Note: the PDK is modified. The flow below ran on ASAP7 with modified .lib files, in which the cells' delays, pin capacitances and power were randomly rescaled. The results are therefore not those of the original ASAP7. The other PDK files (.lef, .gds, wire RC) are unchanged.

`src/rtl/fetch_ctrl_pkg.sv`:
```
// Shared definitions for the IF-stage fetch sequencer.
//   XLEN_DEF     : default datapath/address width
//   RESET_PC_DEF : default first fetch address after reset
//   INST_NOP     : bubble instruction (addi x0,x0,0)
//   fetch_state_e: fetch FSM states (2-bit encoding)
package fetch_ctrl_pkg;

  localparam int          XLEN_DEF     = 32;
  localparam logic [31:0] RESET_PC_DEF = 32'h0000_0000;
  localparam logic [31:0] INST_NOP     = 32'h0000_0013;

  typedef enum logic [1:0] {
    FETCH_REQ  = 2'd0,
    FETCH_WAIT = 2'd1,
    FETCH_KILL = 2'd2
  } fetch_state_e;

endpackage

```
`src/rtl/fetch_ctrl_buf.sv`:
```
// One-entry {pc, inst, valid} buffer between the ROM response and IF/ID.
//   clk, rst        : clock, synchronous active-high reset
//   flush           : drop the entry (wins over load)
//   load            : capture load_pc/load_inst, mark valid
//   consume         : entry taken downstream, clear valid unless reloaded
//   pc, inst, valid : stored entry
module fetch_buf #(
  parameter int W = 32
) (
  input  logic         clk,
  input  logic         rst,
  input  logic         flush,
  input  logic         load,
  input  logic         consume,
  input  logic [W-1:0] load_pc,
  input  logic [W-1:0] load_inst,
  output logic [W-1:0] pc,
  output logic [W-1:0] inst,
  output logic         valid
);

  always_ff @(posedge clk) begin
    if (rst) begin
      valid <= 1'b0;
      pc    <= '0;
      inst  <= '0;
    end else if (flush) begin
      valid <= 1'b0;
    end else if (load) begin
      valid <= 1'b1;
      pc    <= load_pc;
      inst  <= load_inst;
    end else if (consume) begin
      valid <= 1'b0;
    end
  end

endmodule

```
`src/rtl/fetch_ctrl.sv`:
```
// IF-stage fetch sequencer. Owns the PC, issues single-outstanding ROM
// requests (req/gnt/rvalid), drops responses made stale by a redirect and
// buffers one instruction for the IF/ID register.
//   clk_i, rst_i          : clock, synchronous active-high reset
//   stall_i               : pipeline stall; if_stall_o mirrors it
//   redirect_i/_pc_i      : branch/jump redirect (highest priority)
//   rom_req_o/rom_addr_o  : fetch request and word-aligned address
//   rom_gnt_i             : ROM accepts the request
//   rom_rvalid_i/_rdata_i : ROM response
//   pc_o, inst_o, valid_o : fetched instruction to IF/ID (NOP when invalid)
module fetch_ctrl
  import fetch_ctrl_pkg::*;
#(
  parameter int              XLEN     = XLEN_DEF,
  parameter logic [XLEN-1:0] RESET_PC = XLEN'(RESET_PC_DEF)
) (
  input  logic            clk_i,
  input  logic            rst_i,
  input  logic            stall_i,
  input  logic            redirect_i,
  input  logic [XLEN-1:0] redirect_pc_i,
  output logic            rom_req_o,
  output logic [XLEN-1:0] rom_addr_o,
  input  logic            rom_gnt_i,
  input  logic            rom_rvalid_i,
  input  logic [XLEN-1:0] rom_rdata_i,
  output logic [XLEN-1:0] pc_o,
  output logic [XLEN-1:0] inst_o,
  output logic            valid_o,
  output logic            if_stall_o
);

  fetch_state_e    state_q, state_d;
  logic [XLEN-1:0] pc_q, req_pc_q;
  logic [XLEN-1:0] buf_pc, buf_inst;
  logic            buf_valid;
  logic            consume, issue, load;

  // Only the word address of the target matters.
  logic unused_redirect_lsb;
  assign unused_redirect_lsb = ^redirect_pc_i[1:0];

  assign consume = buf_valid & ~stall_i;

  // Request only when the buffer will have room for the response; this keeps
  // a landing response from ever meeting a full buffer, even under stall.
  assign rom_req_o  = ~rst_i & (state_q == FETCH_REQ) & (~buf_valid | consume);
  assign rom_addr_o = pc_q;
  assign issue      = rom_req_o & rom_gnt_i;

  // Responses arriving in KILL, or together with a redirect, are stale.
  assign load = (state_q == FETCH_WAIT) & rom_rvalid_i & ~redirect_i;

  always_comb begin
    state_d = state_q;
    case (state_q)
      FETCH_REQ:  if (issue) state_d = redirect_i ? FETCH_KILL : FETCH_WAIT;
      FETCH_WAIT: begin
        if (rom_rvalid_i)    state_d = FETCH_REQ;
        else if (redirect_i) state_d = FETCH_KILL;
      end
      FETCH_KILL: if (rom_rvalid_i) state_d = FETCH_REQ;
      default:    state_d = FETCH_REQ;
    endcase
  end

  always_ff @(posedge clk_i) begin
    if (rst_i) begin
      state_q  <= FETCH_REQ;
      pc_q     <= RESET_PC;
      req_pc_q <= '0;
    end else begin
      state_q <= state_d;
      if (redirect_i)  pc_q <= {redirect_pc_i[XLEN-1:2], 2'b00};
      else if (issue)  pc_q <= pc_q + XLEN'(4);
      if (issue)       req_pc_q <= pc_q;
    end
  end

  fetch_buf #(.W(XLEN)) u_buf (
    .clk       (clk_i),
    .rst       (rst_i),
    .flush     (redirect_i),
    .load      (load),
    .consume   (consume),
    .load_pc   (req_pc_q),
    .load_inst (rom_rdata_i),
    .pc        (buf_pc),
    .inst      (buf_inst),
    .valid     (buf_valid)
  );

  assign valid_o    = buf_valid;
  assign pc_o       = buf_pc;
  assign inst_o     = buf_valid ? buf_inst : XLEN'(INST_NOP);
  assign if_stall_o = stall_i;

endmodule
```
`config.mk`:
```
export PLATFORM = asap7
export DESIGN_NAME = fetch_ctrl
export DESIGN_NICKNAME = d
export VERILOG_FILES = /design/src/rtl/fetch_ctrl_pkg.sv /design/src/rtl/fetch_ctrl_buf.sv /design/src/rtl/fetch_ctrl.sv
export SDC_FILE = /design/constraint.sdc
export NUM_CORES = 1
export LEC_CHECK = 0
export ABC_AREA = 1
export BC_NLDM_LIB_FILES = /design/modified/asap7sc7p5t_AO_RVT_FF_nldm_211120.lib /design/modified/asap7sc7p5t_INVBUF_RVT_FF_nldm_220122.lib /design/modified/asap7sc7p5t_OA_RVT_FF_nldm_211120.lib /design/modified/asap7sc7p5t_SIMPLE_RVT_FF_nldm_211120.lib /design/modified/asap7sc7p5t_SEQ_RVT_FF_nldm_220123.lib
export BUFFER_PORTS_ARGS = -buffer_cell BUFx2_ASAP7_75t_R
export CAP_MARGIN = 0
export CORE_ASPECT_RATIO = 0.5
export CORE_MARGIN = 2
export CORE_UTILIZATION = 55
export CORNER = BC
export DETAILED_ROUTE_END_ITERATION = 10
export PLACE_DENSITY_LB_ADDON = 0.15
export REMOVE_ABC_BUFFERS = 1
export SYNTH_ARGS = -nofsm -noshare
export SYNTH_HDL_FRONTEND = slang
export SYNTH_SLANG_ARGS = --single-unit
export TNS_END_PERCENT = 10
```
`constraint.sdc`:
```
# times in ps, capacitances in fF
create_clock -name clk_i -period 280 [get_ports clk_i]
set_input_delay 14 -clock clk_i [delete_from_list [all_inputs] [get_ports clk_i]]
set_output_delay 14 -clock clk_i [all_outputs]
set_load 2 [all_outputs]
```
`asap7_excerpts/config.mk`:
```
# Some lines of asap7/config.mk
# A value set with ?= is a default, which the design's own settings replace.
export DONT_USE_CELLS          = *x1p*_ASAP7* *xp*_ASAP7*
export DONT_USE_CELLS          += SDF* ICG*
export IO_PLACER_H             ?= M4
export IO_PLACER_V             ?= M5
export MIN_ROUTING_LAYER       ?= M2
export MIN_CLK_ROUTING_LAYER   ?= M4
export MAX_ROUTING_LAYER       ?= M7
```
`asap7_excerpts/tech.lef`:
```
# Some lines of asap7/lef/asap7_tech_1x_201209.lef
LAYER M1
  TYPE ROUTING ;
  DIRECTION VERTICAL ;
  PITCH 0.036 ;
  WIDTH 0.018 ;
END M1
LAYER M2
  TYPE ROUTING ;
  DIRECTION HORIZONTAL ;
  WIDTH 0.018 ;
  PITCH 0.045 0.036 ;
END M2
LAYER M3
  TYPE ROUTING ;
  DIRECTION VERTICAL ;
  PITCH 0.036 ;
  WIDTH 0.018 ;
END M3
LAYER M4
  TYPE ROUTING ;
  DIRECTION HORIZONTAL ;
  PITCH 0.048 ;
  WIDTH 0.024 ;
END M4
LAYER M5
  TYPE ROUTING ;
  DIRECTION VERTICAL ;
  PITCH 0.048 ;
  WIDTH 0.024 ;
END M5
LAYER M6
  TYPE ROUTING ;
  DIRECTION HORIZONTAL ;
  PITCH 0.064 ;
  WIDTH 0.032 ;
END M6
LAYER M7
  TYPE ROUTING ;
  DIRECTION VERTICAL ;
  PITCH 0.064 ;
  WIDTH 0.032 ;
  TYPE ROUTING ;
  DIRECTION VERTICAL ;
END M7
# Some lines of asap7/lef/asap7sc7p5t_28_R_1x_220121a.lef
SITE asap7sc7p5t
  CLASS CORE ;
  SIZE 0.054 BY 0.270 ;
END asap7sc7p5t
```
`asap7_excerpts/setRC.tcl`:
```
# Some lines of asap7/setRC.tcl
# kohm/um and fF/um, for estimates until the routed wires are extracted.
set_layer_rc -layer M2 -resistance 4.62311E-02 -capacitance 1.84542E-01
set_layer_rc -layer M3 -resistance 3.63251E-02 -capacitance 1.53955E-01
set_layer_rc -layer M4 -resistance 2.03083E-02 -capacitance 1.89434E-01
set_layer_rc -layer M5 -resistance 1.93005E-02 -capacitance 1.71593E-01
set_layer_rc -layer M6 -resistance 1.18619E-02 -capacitance 1.76146E-01
set_layer_rc -layer M7 -resistance 1.25311E-02 -capacitance 1.47030E-01
set_wire_rc -signal -resistance 3.23151E-02 -capacitance 1.73323E-01
set_wire_rc -clock -resistance 5.13971E-02 -capacitance 1.44549E-01
```
`asap7_excerpts/modified/cells.lib`:
```
/* modified .lib: these are not the original PDK's values */
/* Excerpt of the modified library that the flow read. It holds, for a selection of cell families,
   the type with the most total area after synthesis of the first run. It also covers part of the
   worst setup path after synthesis of the first run. Delay tables are given for some arcs of that
   path, cut to the rows and columns near its slews and loads. Further tables are examples, with
   their first few index points only. All files have the units and conditions of the first.
   Everything else is left out. */
/* /design/modified/asap7sc7p5t_AO_RVT_FF_nldm_211120.lib (modified) */
library (asap7sc7p5t_AO_RVT_FF_nldm_211120) {
  delay_model : table_lookup;
  capacitive_load_unit (1,ff);
  leakage_power_unit : "1pW";
  time_unit : "1ps";
  voltage_unit : "1V";
  input_threshold_pct_fall : 50;
  input_threshold_pct_rise : 50;
  nom_voltage : 0.77;
  output_threshold_pct_fall : 50;
  output_threshold_pct_rise : 50;
  slew_lower_threshold_pct_fall : 10;
  slew_lower_threshold_pct_rise : 10;
  slew_upper_threshold_pct_fall : 90;
  slew_upper_threshold_pct_rise : 90;
  lu_table_template (delay_template_7x7_x1) {
    variable_1 : input_net_transition;
    variable_2 : total_output_net_capacitance;
  }
  power_lut_template (power_template_7x7_x1) {
    variable_1 : input_transition_time;
    variable_2 : total_output_net_capacitance;
  }
  cell (AOI21x1_ASAP7_75t_R) {
    area : 0.11664;
    leakage_power () {
      value : 148.658;
    }
    pin (Y) {
      direction : output;
      function : "(!A1 * !B) + (!A2 * !B)";
      timing () {
        related_pin : "A1";
        timing_sense : negative_unate;
        timing_type : combinational;
        cell_rise (delay_template_7x7_x1) {
          index_1 ("5, 10, 20");
          index_2 ("0.36, 0.72");
          values ( \
            "5.1326, 6.02376", \
            "5.94118, 6.93188", \
            "7.04745, 8.18819" \
          );
        }
      }
      internal_power () {
        related_pin : "B";
        when : "(!A1 * !A2)";
        rise_power (power_template_7x7_x1) {
          index_1 ("5, 10, 20");
          index_2 ("0.36, 0.72, 1.44");
          values ( \
            "0.474208, 0.48119, 0.488446", \
            "0.466228, 0.470101, 0.476934", \
            "0.472425, 0.473811, 0.476297" \
          );
        }
      }
    }
    pin (A1) {
      direction : input;
      capacitance : 1.12821;
    }
    pin (A2) {
      direction : input;
      capacitance : 0.991691;
    }
    pin (B) {
      direction : input;
      capacitance : 1.12987;
    }
  }
}
/* /design/modified/asap7sc7p5t_INVBUF_RVT_FF_nldm_220122.lib (modified) */
library (asap7sc7p5t_INVBUF_RVT_FF_nldm_211120) {
  lu_table_template (delay_template_7x7_x1) {
    variable_1 : input_net_transition;
    variable_2 : total_output_net_capacitance;
  }
  cell (BUFx12f_ASAP7_75t_R) {
    area : 0.26244;
    pin (Y) {
      direction : output;
      function : "A";
      timing () {
        related_pin : "A";
        timing_sense : positive_unate;
        timing_type : combinational;
        cell_rise (delay_template_7x7_x1) {
          index_1 ("5, 10");
          index_2 ("5.76, 11.52");
          values ( \
            "18.0073, 20.8522", \
            "20.3339, 23.1725" \
          );
        }
      }
    }
    pin (A) {
      direction : input;
      capacitance : 2.15945;
    }
  }
  cell (BUFx2_ASAP7_75t_R) {
    area : 0.0729;
    leakage_power () {
      value : 144.384;
    }
    pin (Y) {
      direction : output;
      function : "A";
    }
    pin (A) {
      direction : input;
      capacitance : 0.478945;
    }
  }
  cell (BUFx3_ASAP7_75t_R) {
    area : 0.08748;
    pin (Y) {
      direction : output;
      function : "A";
      timing () {
        related_pin : "A";
        timing_sense : positive_unate;
        timing_type : combinational;
        cell_rise (delay_template_7x7_x1) {
          index_1 ("5, 10, 20");
          index_2 ("1.44, 2.88");
          values ( \
            "17.7466, 20.3042", \
            "20.0855, 22.6097", \
            "24.213, 26.7674" \
          );
        }
      }
    }
    pin (A) {
      direction : input;
      capacitance : 0.575616;
    }
  }
  cell (INVx1_ASAP7_75t_R) {
    area : 0.04374;
    leakage_power () {
      value : 46.315;
    }
    pin (Y) {
      direction : output;
      function : "!A";
    }
    pin (A) {
      direction : input;
      capacitance : 0.64953;
    }
  }
  cell (INVx2_ASAP7_75t_R) {
    area : 0.05832;
    pin (Y) {
      direction : output;
      function : "!A";
      timing () {
        related_pin : "A";
        timing_sense : negative_unate;
        timing_type : combinational;
        cell_fall (delay_template_7x7_x1) {
          index_1 ("5, 10, 20");
          index_2 ("2.88, 5.76");
          values ( \
            "5.52193, 8.5343", \
            "6.85323, 9.92937", \
            "8.76263, 12.5944" \
          );
        }
      }
    }
    pin (A) {
      direction : input;
      capacitance : 1.25443;
    }
  }
}
/* /design/modified/asap7sc7p5t_OA_RVT_FF_nldm_211120.lib (modified) */
library (asap7sc7p5t_OA_RVT_FF_nldm_211120) {
  lu_table_template (delay_template_7x7_x1) {
    variable_1 : input_net_transition;
    variable_2 : total_output_net_capacitance;
  }
  power_lut_template (power_template_7x7_x1) {
    variable_1 : input_transition_time;
    variable_2 : total_output_net_capacitance;
  }
  cell (OA21x2_ASAP7_75t_R) {
    area : 0.10206;
    leakage_power () {
      value : 172.854;
    }
    pin (Y) {
      direction : output;
      function : "(A1 * B) + (A2 * B)";
      timing () {
        related_pin : "A2";
        timing_sense : positive_unate;
        timing_type : combinational;
        cell_rise (delay_template_7x7_x1) {
          index_1 ("5, 10, 20");
          index_2 ("1.44, 2.88");
          values ( \
            "16.8879, 19.7066", \
            "18.4178, 21.2361", \
            "21.4439, 24.2548" \
          );
        }
      }
      internal_power () {
        related_pin : "B";
        when : "(!A1 * A2)";
        rise_power (power_template_7x7_x1) {
          index_1 ("5, 10, 20");
          index_2 ("1.44, 2.88, 5.76");
          values ( \
            "0.234366, 0.245212, 0.257298", \
            "0.227998, 0.238124, 0.250852", \
            "0.222864, 0.23011, 0.234574" \
          );
        }
      }
    }
    pin (A1) {
      direction : input;
      capacitance : 0.612173;
    }
    pin (A2) {
      direction : input;
      capacitance : 0.642005;
    }
    pin (B) {
      direction : input;
      capacitance : 0.629958;
    }
  }
}
/* /design/modified/asap7sc7p5t_SIMPLE_RVT_FF_nldm_211120.lib (modified) */
library (asap7sc7p5t_SIMPLE_RVT_FF_nldm_250407) {
  lu_table_template (delay_template_7x7) {
    variable_1 : input_net_transition;
    variable_2 : total_output_net_capacitance;
  }
  cell (AND2x2_ASAP7_75t_R) {
    area : 0.08748;
    cell_leakage_power : 137.998;
    leakage_power () {
      value : 137.998;
    }
    pin (Y) {
      direction : output;
      function : "(A * B)";
    }
    pin (A) {
      direction : input;
      capacitance : 0.62208;
    }
    pin (B) {
      direction : input;
      capacitance : 0.634712;
    }
  }
  cell (AND3x1_ASAP7_75t_R) {
    area : 0.08748;
    pin (Y) {
      direction : output;
      function : "(A * B * C)";
      timing () {
        related_pin : "A";
        timing_sense : positive_unate;
        timing_type : combinational;
        cell_rise (delay_template_7x7) {
          index_1 ("10, 20");
          index_2 ("0.72, 1.44, 2.88");
          values ( \
            "14.1964, 16.3214, 19.9647", \
            "16.2742, 18.4104, 22.0651" \
          );
        }
      }
    }
    pin (A) {
      direction : input;
      capacitance : 0.718654;
    }
    pin (B) {
      direction : input;
      capacitance : 0.673692;
    }
    pin (C) {
      direction : input;
      capacitance : 0.709959;
    }
  }
  cell (NAND2x1_ASAP7_75t_R) {
    area : 0.08748;
    cell_leakage_power : 77.4042;
    leakage_power () {
      value : 77.4042;
    }
    pin (Y) {
      direction : output;
      function : "(!A) + (!B)";
      timing () {
        related_pin : "A";
        timing_sense : negative_unate;
        timing_type : combinational;
        cell_rise (delay_template_7x7) {
          index_1 ("5, 10");
          index_2 ("0.72, 1.44");
          values ( \
            "11.5549, 14.5382", \
            "13.997, 16.9982" \
          );
        }
      }
    }
    pin (A) {
      direction : input;
      capacitance : 1.19767;
    }
    pin (B) {
      direction : input;
      capacitance : 1.19941;
    }
  }
  cell (NOR2x1_ASAP7_75t_R) {
    area : 0.08748;
    cell_leakage_power : 49.5427;
    leakage_power () {
      value : 49.5427;
    }
    pin (Y) {
      direction : output;
      function : "(!A * !B)";
      timing () {
        related_pin : "A";
        timing_sense : negative_unate;
        timing_type : combinational;
        cell_rise (delay_template_7x7) {
          index_1 ("5, 10, 20");
          index_2 ("0.72, 1.44, 2.88");
          values ( \
            "8.64918, 11.0573, 15.7671", \
            "10.2028, 12.6877, 17.4211", \
            "12.2043, 15.167, 20.4266" \
          );
        }
      }
    }
    pin (A) {
      direction : input;
      capacitance : 1.04586;
    }
    pin (B) {
      direction : input;
      capacitance : 1.06002;
    }
  }
  cell (OR4x1_ASAP7_75t_R) {
    area : 0.10206;
    cell_leakage_power : 103.118;
    leakage_power () {
      value : 103.118;
    }
    pin (Y) {
      direction : output;
      function : "(A) + (B) + (C) + (D)";
      timing () {
        related_pin : "A";
        timing_sense : positive_unate;
        timing_type : combinational;
        cell_rise (delay_template_7x7) {
          index_1 ("5, 10");
          index_2 ("0.72, 1.44, 2.88");
          values ( \
            "10.0691, 12.1481, 16.0471", \
            "11.5078, 13.5893, 17.4997" \
          );
        }
      }
    }
    pin (A) {
      direction : input;
      capacitance : 0.689777;
    }
    pin (B) {
      direction : input;
      capacitance : 0.644327;
    }
    pin (C) {
      direction : input;
      capacitance : 0.642951;
    }
    pin (D) {
      direction : input;
      capacitance : 0.661965;
    }
  }
  cell (TIELOx1_ASAP7_75t_R) {
    area : 0.04374;
    cell_leakage_power : 2.09291;
    leakage_power () {
      value : 2.09291;
    }
    pin (L) {
      direction : output;
      function : "0";
    }
  }
  cell (XOR2x2_ASAP7_75t_R) {
    area : 0.16038;
    cell_leakage_power : 211.345;
    leakage_power () {
      value : 211.345;
    }
    pin (Y) {
      direction : output;
      function : "(A * !B) + (!A * B)";
      timing () {
        related_pin : "A";
        timing_sense : non_unate;
        timing_type : combinational;
        cell_rise (delay_template_7x7) {
          index_1 ("5, 10, 20");
          index_2 ("1.44, 2.88");
          values ( \
            "22.2974, 24.7928", \
            "23.7137, 26.2132", \
            "26.177, 28.6785" \
          );
        }
      }
    }
    pin (A) {
      direction : input;
      capacitance : 0.816577;
    }
    pin (B) {
      direction : input;
      capacitance : 0.887027;
    }
  }
}
/* /design/modified/asap7sc7p5t_SEQ_RVT_FF_nldm_220123.lib (modified) */
library (asap7sc7p5t_SEQ_RVT_FF_nldm_220123) {
  lu_table_template (delay_template_7x7) {
    variable_1 : input_net_transition;
    variable_2 : total_output_net_capacitance;
  }
  power_lut_template (passive_power_template_7x1) {
    variable_1 : input_transition_time;
  }
  cell (DFFHQNx1_ASAP7_75t_R) {
    area : 0.2916;
    leakage_power () {
      value : 197.414;
    }
    pin (QN) {
      direction : output;
      function : "IQN";
      timing () {
        related_pin : "CLK";
        timing_sense : non_unate;
        timing_type : rising_edge;
        cell_rise (delay_template_7x7) {
          index_1 ("5, 10, 20");
          index_2 ("0.72, 1.44");
          values ( \
            "52.3201, 57.4836", \
            "54.7581, 59.8599", \
            "58.7321, 63.8988" \
          );
        }
      }
    }
    pin (CLK) {
      direction : input;
      capacitance : 0.50635;
      internal_power () {
        when : "(!D * !QN)";
        fall_power (passive_power_template_7x1) {
          index_1 ("5, 10");
          values ( \
            "0.956219, 0.9485" \
          );
        }
      }
    }
    pin (D) {
      direction : input;
      capacitance : 0.602709;
    }
    ff (IQN,IQNN) {
      clocked_on : "CLK";
      next_state : "!D";
    }
  }
}
```
(results with the modified .lib)
After elaboration in Yosys (flattened, before gate mapping)
Index checks and enable logic that the tools add are counted.

Reductions and logical operators: 6. Shifts and indexed selects: 0. Equal/unequal tests: 5. Divide/modulo/power cells: 0. Add/subtract/negate cells: 1. Bitwise gates (word level): 11. Multipliers: 0. $lt $le $gt $ge: 0. Multiplexer cells: 11.

Operator list (count): 2-to-1 mux 32 bit (3); adder 32 x 3 -> 32 bit, second input constant (1); 2-to-1 mux 2 bit (5); AND 1 bit (6); case mux 2 bit (3 select lines) (1); != test 2 bit, second input constant (2); NOT 1 bit (4); nonzero test 2 bit (2); != test 3 bit, second input constant (1); AND reduction 3 bit (1); equality test 2 x 1 -> 1 bit, second input constant (1); equality test 2 bit, second input constant (1); zero test 2 bit (1); 2-to-1 mux 1 bit (2); AND reduction 2 bit (1); OR reduction 2 bit (1); bitwise OR 1 bit (1).

Memories: 0. Register bits after elaboration: 131. Output and inout bits: 99. Memory bits (writable): 0. Bits in read-only memories: 0. Latch bits: 0. Input bits: 70.

Longest topological paths before layout
Gate-level depths: netlist of the first run.

Word-level depth: 7. Mapped depth: 11. Mapped depth without buffers: 9.

Hierarchy
Synthesis of the first run repeated with hierarchy kept, for this count alone.

Cell total of the unflattened synthesis: 850. Area total of the unflattened synthesis: 104.203 µm².

Modules (own cells, without submodules): fetch_ctrl (cells each 494, instances 1, area each 56.891 µm²); fetch_buf (cells each 356, instances 1, area each 47.312 µm²).

Least setup slack after synthesis of the first run
No wires, ideal clock.

Path kind: register -> register. From: register u_buf.valid. To: register pc_q[5], in the netlist rom_addr_o[5]. Cell stages (with the launch flop): 11. Data required time: 256.5 ps. Period minus slack after synthesis: 233.6 ps. Path slack: 46.4 ps. Arrival time: 210.1 ps. Path buffers: 3. Library setup time: 23.5 ps. Cells stage by stage: DFFHQNx1 BUFx3 INVx2 AND2x2 INVx2 AND3x4 BUFx12f AND2x4 BUFx12f AND3x1 OA21x2.

Cells in the longest elaborated chain, start to end: 5.

RTL lines: from (decl) (RTL line fetch_ctrl_buf.sv:19) `output logic valid`; from (signal assigned) (RTL line fetch_ctrl_buf.sv:24) `valid <= 1'b0;`; from (signal assigned) (RTL line fetch_ctrl_buf.sv:28) `valid <= 1'b0;`; from (signal assigned) (RTL line fetch_ctrl_buf.sv:30) `valid <= 1'b1;`; AND 1 bit / NOT 1 bit (equally long branches) (RTL line fetch_ctrl.sv:43, fetch_ctrl.sv:47); bitwise OR 1 bit (*) (RTL line fetch_ctrl.sv:47) `assign rom_req_o = ~rst_i & (state_q == FETCH_REQ) & (~buf_valid | consume);`; AND 1 bit (*) (RTL line fetch_ctrl.sv:47); AND 1 bit (*) (RTL line fetch_ctrl.sv:49) `assign issue = rom_req_o & rom_gnt_i;`; nonzero test 2 bit (no source line) (*); to (signal assigned) (RTL line fetch_ctrl.sv:74) `if (redirect_i) pc_q <= {redirect_pc_i[XLEN-1:2], 2'b00};`; to (signal assigned) (RTL line fetch_ctrl.sv:75) `else if (issue) pc_q <= pc_q + XLEN'(4);`; to (decl) (RTL line fetch_ctrl.sv:34) `logic [XLEN-1:0] pc_q, req_pc_q;`.

Every way passes the cells marked *; elsewhere a longest branch is shown, timed or not. A chain may end at the register's enable or synchronous reset.

Worst setup path in the final report of the first run
From: register state_q[0]. To: register u_buf.inst[31].

Cells in the longest elaborated chain, start to end: 4.

RTL lines: from (decl) (RTL line fetch_ctrl.sv:33) `fetch_state_e state_q, state_d;`; from (signal assigned) (RTL line fetch_ctrl.sv:73) `state_q <= state_d;`; equality test 2 x 1 -> 1 bit (RTL line fetch_ctrl.sv:52) `assign load = (state_q == FETCH_WAIT) & rom_rvalid_i & ~redirect_i;`; AND 1 bit (2 in series) (RTL line fetch_ctrl.sv:52); AND reduction 2 bit (no source line); to (signal assigned) (RTL line fetch_ctrl_buf.sv:32) `inst <= load_inst;`; to (decl) (RTL line fetch_ctrl_buf.sv:18) `output logic [W-1:0] inst,`.

Every way passes these cells.

Use of the excerpt's cells after synthesis of the first run
Cells by type: DFFHQNx1 (count 125, total area 36.450 µm²); OA21x2 (count 132, total area 13.472 µm²); AOI21x1 (count 74, total area 8.631 µm²); NOR2x1 (count 59, total area 5.161 µm²); INVx1 (count 114, total area 4.986 µm²); AND2x2 (count 51, total area 4.461 µm²); BUFx2 (count 39, total area 2.843 µm²); AND3x1 (count 27, total area 2.362 µm²); XOR2x2 (count 7, total area 1.123 µm²); BUFx3 (count 10, total area 0.875 µm²); BUFx12f (count 2, total area 0.525 µm²); INVx2 (count 6, total area 0.350 µm²); OR4x1 (count 3, total area 0.306 µm²); NAND2x1 (count 1, total area 0.087 µm²); TIELOx1 (count 1, total area 0.044 µm²); types not in the excerpt (14) (count 89, total area 10.833 µm²); all cells (count 740, total area 92.510 µm²).

Worst setup path after synthesis of the first run, arc by arc
No wires, ideal clock.

Path kind: register -> register. Clock arrival at the launching flip-flop: 0.0 ps.

Arc by arc: DFFHQNx1 (timing arc CLK->QN, edge in and out rise->rise, input transition 0.0 ps, load 0.58 fF, cell delay 48.8 ps); BUFx3 (timing arc A->Y, edge in and out rise->rise, input transition 18.1 ps, load 2.21 fF, cell delay 24.8 ps); INVx2 (timing arc A->Y, edge in and out rise->fall, input transition 12.4 ps, load 4.44 fF, cell delay 9.1 ps); AND2x2 (timing arc A->Y, edge in and out fall->fall, input transition 11.9 ps, load 1.82 fF, cell delay 14.5 ps); INVx2 (timing arc A->Y, edge in and out fall->rise, input transition 6.7 ps, load 2.51 fF, cell delay 6.1 ps); AND3x4 (timing arc C->Y, edge in and out rise->rise, input transition 8.2 ps, load 3.22 fF, cell delay 17.8 ps); BUFx12f (timing arc A->Y, edge in and out rise->rise, input transition 9.0 ps, load 7.95 fF, cell delay 20.9 ps); AND2x4 (timing arc A->Y, edge in and out rise->rise, input transition 12.7 ps, load 4.78 fF, cell delay 14.1 ps); BUFx12f (timing arc A->Y, edge in and out rise->rise, input transition 9.3 ps, load 11.38 fF, cell delay 22.8 ps); AND3x1 (timing arc A->Y, edge in and out rise->rise, input transition 15.8 ps, load 0.64 fF, cell delay 15.2 ps); OA21x2 (timing arc A2->Y, edge in and out rise->rise, input transition 7.2 ps, load 0.60 fF, cell delay 15.9 ps).

Arrival time: 210.1 ps. Data required time: 256.5 ps. Path slack: 46.4 ps.

(results with the modified .lib)
==> impl_metrics.toml, run 1 <==
[final_layout]
multi_input_area_sq_um = 46.1
instances_no_fill = 1232
area_growth_pct = 40.3
layout.cells.most_common_list = "BUFx2 (402), OA21x2 (132), DFFHQNx1 (124), INVx1 (114), AOI21x1 (74)"
final_layout_size_suffix_gt1_share_pct = 58.5
nNetsFinal = 1223
fill_cells = 696
layout_commonest_cell = "BUFx2"
diodes = 0
seqCellArea_sq_um = 36.5

[sta]
rsz0062_at_grt = "true"
timing.fmax_ghz = 3.54
timing.hold.ws_ps = 7.19
clock_skew_ps = 5.67
setup_tns_ps = -2.34
finalCritPeriodShare_pct = 101
worst_slew_pin_slew_ps = 192
max_slew_margin_pct = 40.1
drv_slew = 0
layout_setup_ws_ps = -2.34
setup_viol = 1
min_period_ps = 282
hold_viol = 0

[synthesis]
synth-compound-area-share_pct = 33.4
ys_types = 29
synth-xor-area-share_pct = 1.40
avgSynthCellArea_sq_um = 0.125
synth_area_leaders = "DFFHQNx1 (39%), OA21x2 (15%), AOI21x1 (9.3%), NOR2x1 (5.6%), INVx1 (5.4%)"
synth_comb_area_leader = "compound AO/OA/AOI/OAI gates"
ys_seq_elements = 125
ys_warn_count = 1
synth.largest_area_cell = "DFFHQNx1"
synthAdderAreaFrac_pct = 0
syn_area_sq_um = 92.5
synth_cells = 740
synth-simple-area-share_pct = 14.9
synth_top_area_share_pct = 39.4
synth-seq-area-share_pct = 39.4

[clocking]
clk_pin_slew_ps = 19
cts_tree = "done"
clock-sinks = 125
clk_latency_ps = 94
cts_buffers = 17
root_buffer = "BUFx4"
cts-htree-levels = 4
clockBufferDepth = 2
post-cts-setup-buffers = 0

[place]
gp_congestion = 0.583
place_ws_ps = 28.6
dp_cells = 930
hpwl_um = 1620
port_buffers = 162

[routing]
post-route-drc-count = 0
vias_per_cell = 6.71
vias = 8272
drt_wl_total_um = 2640
firstDrtPassIters = 4
wl_per_cell_um = 2.15
ant_nets = 0
drtIter0Drc = 122

[power_and_ir_drop]
power.density_mw_per_mm2 = 18200
leakagePower_nw = 127
swShare_pct = 20.6
p_int_mw = 1.88
power.switching_mw = 0.488
clkPwrFrac_pct = 43.0
power_frac_comb_pct = 16.5
total_power_mw = 2.36
ir_drop_v = 0.00724
seqPwrFrac_pct = 40.4

[worst_setup_path]
crit_end = "u_buf.inst[31]$_SDFFE_PP0P_"
cp.required_ps = 360
setup.worst_path.end_class = "flop"
crit_type = "flop to flop"
critPathLaunchType = "flop"
critical-path-slowest-cell = "DFFHQNx1"
path_cells = "INVx1 > AND3x1 > AND2x2 > INVx2 > BUFx6f > OAI21x1 > BUFx2 > AOI21x1 > BUFx2"
startpoint = "state_q[0]$_SDFFE_PP0P_"
arrival_ps = 362
rrSetupSlack_ps = -2
crit_path_frequent_cell = "BUFx2"
rr_startpoint = "state_q[0]$_SDFFE_PP0P_"
max_stage_delay_ps = 78
path_max_fanout = 22
r2r-end = "u_buf.inst[31]$_SDFFE_PP0P_"
r2r_cells = 9

[floorplan]
die-area_sq_um = 294
die_y_um = 13.2
num_rows = 33
pin_count = 169
start_util_pct = 56.9
core_sq_um = 163
die_w_um = 22.3

[run_status]
run_status = "finished with violations"
violations = "setup timing"

[min_path]
hold_class = "input port to flop"
min-delay-start = "redirect_pc_i[20]"

[grt]
grt_remaining_overflow = 0
grt_max_degree = 77
grt_pass1_vias = 7419
grt_usage_pct = 10.2
grt_pass1_wl_um = 3910

[flow_run]
cap_violations = 0
==> area by class of cell <==
cell class	instances	area share [%]
clock buffer	20	3.20
clock inverter	12	1.39
inverter	121	4.17
multi-input combinational	439	35.5
sequential	125	28.1
tap	66	1.48
tie	4	0.135
timing repair buffer	445	26.1
==> cell families after synthesis <==
kind of cell / after synthesis
buffers and inverters: 175
AOI/OAI and AO/OA: 279
DFF: 125
xor gates and xnor gates: 8
and+or+nand+nor: 152
other: 1
==> flip-flops by register name, summed over array words and instances (netlist names) <==
name,flops
req_pc_q,30
rom_addr_o,30
state_q,2
u_buf.inst,32
u_buf.pc,30
u_buf.valid,1
==> stage by stage <==
step | instance area [sq um] | util (%)
after floorplan | 88.0 | -
after global placement | 103 | 63.5
after detailed placement | 103 | 63.5
after CTS | 124 | 76.0
after global routing | 130 | 79.8
final | 130 | 79.8
==> per-layer routing <==
layer / GRT usage (%) / share of wire [%] / wire [um] / up-vias
M1: - / - / - / 3224
M2: 22.9 / 37 / 979 / 4321
M3: 19.9 / 48 / 1260 / 594
M4: 3.88 / 12 / 309 / 133
M5: 2.83 / 3.6 / 95 / 0
M6: 0 / 0 / 0 / 0
M7: 0 / 0 / 0 / -
==> power by group through the flow <==
stage / sequential (mW) / combinational (mW) / clock (mW)
after CTS: 0.955 / 0.349 / 1.02
final: 0.956 / 0.391 / 1.02
after global routing: 0.956 / 0.405 / 1.05
after global placement: 0.988 / 0.268 / 0
after floorplan: 0.987 / 0.182 / 0
after detailed placement: 0.989 / 0.270 / 0
==> worst min path at each step <==
stage                                        to  slack (ps)  cells past startpoint
floorplan           rom_addr_o[10]$_SDFFE_PP0P_           3                      1
detailed placement   rom_addr_o[8]$_SDFFE_PP0P_          30                      3
global route        rom_addr_o[11]$_SDFFE_PP0P_           5                      7
CTS                 rom_addr_o[15]$_SDFFE_PP0P_         -57                      4
finish              rom_addr_o[20]$_SDFFE_PP0P_           7                      7
global placement     rom_addr_o[9]$_SDFFE_PP0P_          30                      3
==> cell usage after synthesis (all sizes together) <==
cell type / number
OA21: 132
DFFHQN: 125
INV: 121
AOI21: 74
NOR2: 59
BUF: 54
AND2: 52
OAI21: 41
AND3: 29
AOI22: 16
AO21: 12
XOR2: 8
AND4: 6
AOI211: 3
OR4: 3
AND5: 1
NAND2: 1
OA211: 1
OR2: 1
TIELO: 1
==> critical path, delay by kind of cell, from the launching register on <==
kind / cells / cell delay, ps
flops: 1 / 78
compound gates: 2 / 22
simple gates: 2 / 25
buf+inv: 5 / 135
==> timing repair <==
action / CTS / global route
resized for setup: 6 / 35
cloned: 0 / 1
endpoints found under the hold margin: 85 / 53
pin swaps: 0 / 1
endpoints found under the setup margin: 29 / 48
hold buffers: 195 / 74
Note: power is estimated with default switching activity, not from simulation.
==> run 2, diff against run 1 <==
--- a/config.mk
+++ b/config.mk
@@ -14,7 +14,7 @@
 export CORE_UTILIZATION = 55
 export CORNER = BC
 export DETAILED_ROUTE_END_ITERATION = 10
-export PLACE_DENSITY_LB_ADDON = 0.15
+export PLACE_DENSITY = 0.84
 export REMOVE_ABC_BUFFERS = 1
 export SYNTH_ARGS = -nofsm -noshare
 export SYNTH_HDL_FRONTEND = slang
(results with the modified .lib)
==> run 2 against run 1 <==
Against the previous run: sequential cell count stayed put; critical path type unchanged; the flow now finishes without violations; final area is 0.42% lower; sequential power hardly changed; via count is 1.3% higher; worst hold slack better by 0.24 ps; clock skew is 1.0 ps higher; first-iteration DRC count is 11% higher; clock power hardly changed; routed wire length is 1.4% lower; die area stayed put; count of clock-buffer cells in the layout is 3 higher; critical path depth stayed put.
==> impl_metrics.toml, run 2 (synthesis gave the netlist of run 1 again) <==
[run_status]
run_status = "finished, final reports clean"

[floorplan]
pin_count = 169
num_rows = 33
die_y_um = 13.2
start_util_pct = 56.9
core_sq_um = 163
die-area_sq_um = 294
die_w_um = 22.3

[final_layout]
nNetsFinal = 1227
diodes = 0
area_growth_pct = 39.8
final_layout_size_suffix_gt1_share_pct = 58.5
fill_cells = 699
max_flop_register = "u_buf.inst"
layout_commonest_cell = "BUFx2"
largest_register_ffs = 32
layout.cells.most_common_list = "BUFx2 (421), OA21x2 (132), DFFHQNx1 (124), INVx1 (114), AOI21x1 (74)"

[clocking]
clockBufferDepth = 2
cts_buffers = 17
root_buffer = "BUFx4"
clk_latency_ps = 93
clock-sinks = 125
cts_tree = "done"
cts-htree-levels = 4
clk_pin_slew_ps = 18

[place]
place_ws_ps = 21.6
hpwl_um = 1620
gp_congestion = 0.580
port_buffers = 162

[sta]
hold_viol = 0
worst_slew_pin_slew_ps = 219
setup_viol = 0
finalCritPeriodShare_pct = 99.4
max_slew_margin_pct = 31.5
drv_slew = 0
setup_tns_ps = 0
layout_setup_ws_ps = 1.63
clock_skew_ps = 6.67
timing.fmax_ghz = 3.59
min_period_ps = 278
rsz0062_at_grt = "true"

[grt]
grt_remaining_overflow = 0
grt.m3_usage_pct = 19.4
grt_util_m4_pct = 3.06
grt_max_degree = 108
grt_busiest_layer = "M2"
use_m2_pct = 22.3
grt_pass1_wl_um = 3820
grt_pass1_vias = 7398
grt_usage_pct = 9.86

[power_and_ir_drop]
ir_drop_v = 0.00612
power.density_mw_per_mm2 = 18400
total_power_mw = 2.38
leakagePower_nw = 127

[min_path]
hold_class = "input port to flop"

[worst_setup_path]
path_delay_family = "buffers and inverters"
arrival_ps = 358
cp.buffers_inverters = 5
path_max_fanout = 21
cp.required_ps = 359
critPathLaunchType = "flop"
rrSetupSlack_ps = 2
critical-path-slowest-cell = "DFFHQNx1"
max_stage_delay_ps = 72
path_cells = "INVx1 > AND3x1 > AND2x2 > INVx2 > BUFx6f > OAI21x1 > BUFx2 > AOI21x1 > BUFx2"
crit_path_frequent_cell = "BUFx2"
crit_type = "flop to flop"
setup.worst_path.end_class = "flop"

[routing]
wl_per_cell_um = 2.11
vias_per_cell = 6.78
ant_nets = 0
drt_wl_total_um = 2610
post-route-drc-count = 0
vias = 8383
drtIter0Drc = 135
firstDrtPassIters = 3

[flow_run]
cap_violations = 0
[run 2: cell types whose count changed in the layout (fill, tap and decap cells not counted), sizes merged]
cell	before	now
BUF	465	472
CKINVDC	3	0
[run 2: path summary, 6_finish.rpt]
path | start | to | cells after the start
setup / recovery | state_q[0]$_SDFFE_PP0P_ | u_buf.inst[18]$_SDFFE_PP0P_ | 9
hold / removal | redirect_pc_i[8] | rom_addr_o[8]$_SDFFE_PP0P_ | 7
setup reg to reg | state_q[0]$_SDFFE_PP0P_ | u_buf.inst[18]$_SDFFE_PP0P_ | 9
hold reg to reg | req_pc_q[11]$_SDFFE_PP0P_ | u_buf.pc[11]$_SDFFE_PP0P_ | 2
[run 2: metrics by stage]
stage / cells / hold WS (ps) / util, % / instance area, sq um
global route: 1236 / 6.68 / 79.5 / 129
global placement: 932 / 30.3 / 63.6 / 103
finish: 1236 / 7.44 / 79.5 / 129
detailed placement: 932 / 30.5 / 63.6 / 103
floorplan: 689 / 3.25 / - / 88.0
CTS: 1158 / -54.0 / 75.6 / 123
[run 2: layer usage]
metal | part of all wire [%] | up-vias | wire length, um
M2 | 35 | 4307 | 906
M1 | - | 3234 | -
M4 | 12 | 141 | 319
M3 | 49 | 701 | 1270
M5 | 4.3 | 0 | 111
M6 | 0 | 0 | 0
M7 | 0 | - | 0
[run 2: timing repair]
action	4_1_cts	5_1_grt
setup buffers	0	4
hold buffers	194	74
endpoints found under the setup margin	29	58
endpoints found under the hold margin	80	44
resized for setup	5	15
[run 2: area by class of cell]
class,count,area (sq um),area share (%)
clock buffer,23,4.65,3.60
tie,4,0.175,0.135
inverter,121,5.41,4.18
tap,66,1.92,1.49
multi-input combinational,439,46.0,35.6
timing repair buffer,449,34.0,26.3
clock inverter,9,0.656,0.507
sequential,125,36.5,28.2
[run 2: worst register-to-register path, stage delays in order (launching register included)]
cell	delay, ps
DFFHQNx1	72
INVx1	9
AND3x1	11
AND2x2	15
INVx2	32
BUFx6f	50
OAI21x1	13
BUFx2	34
AOI21x1	9
BUFx2	22
[run 2: report_power, final]
group	switching [mW]	total (mW)	internal (mW)
Combinational	0.147	0.397	0.250
Clock	0.284	1.03	0.746
Sequential	0.0219	0.956	0.934
Total	0.453	2.38	1.93
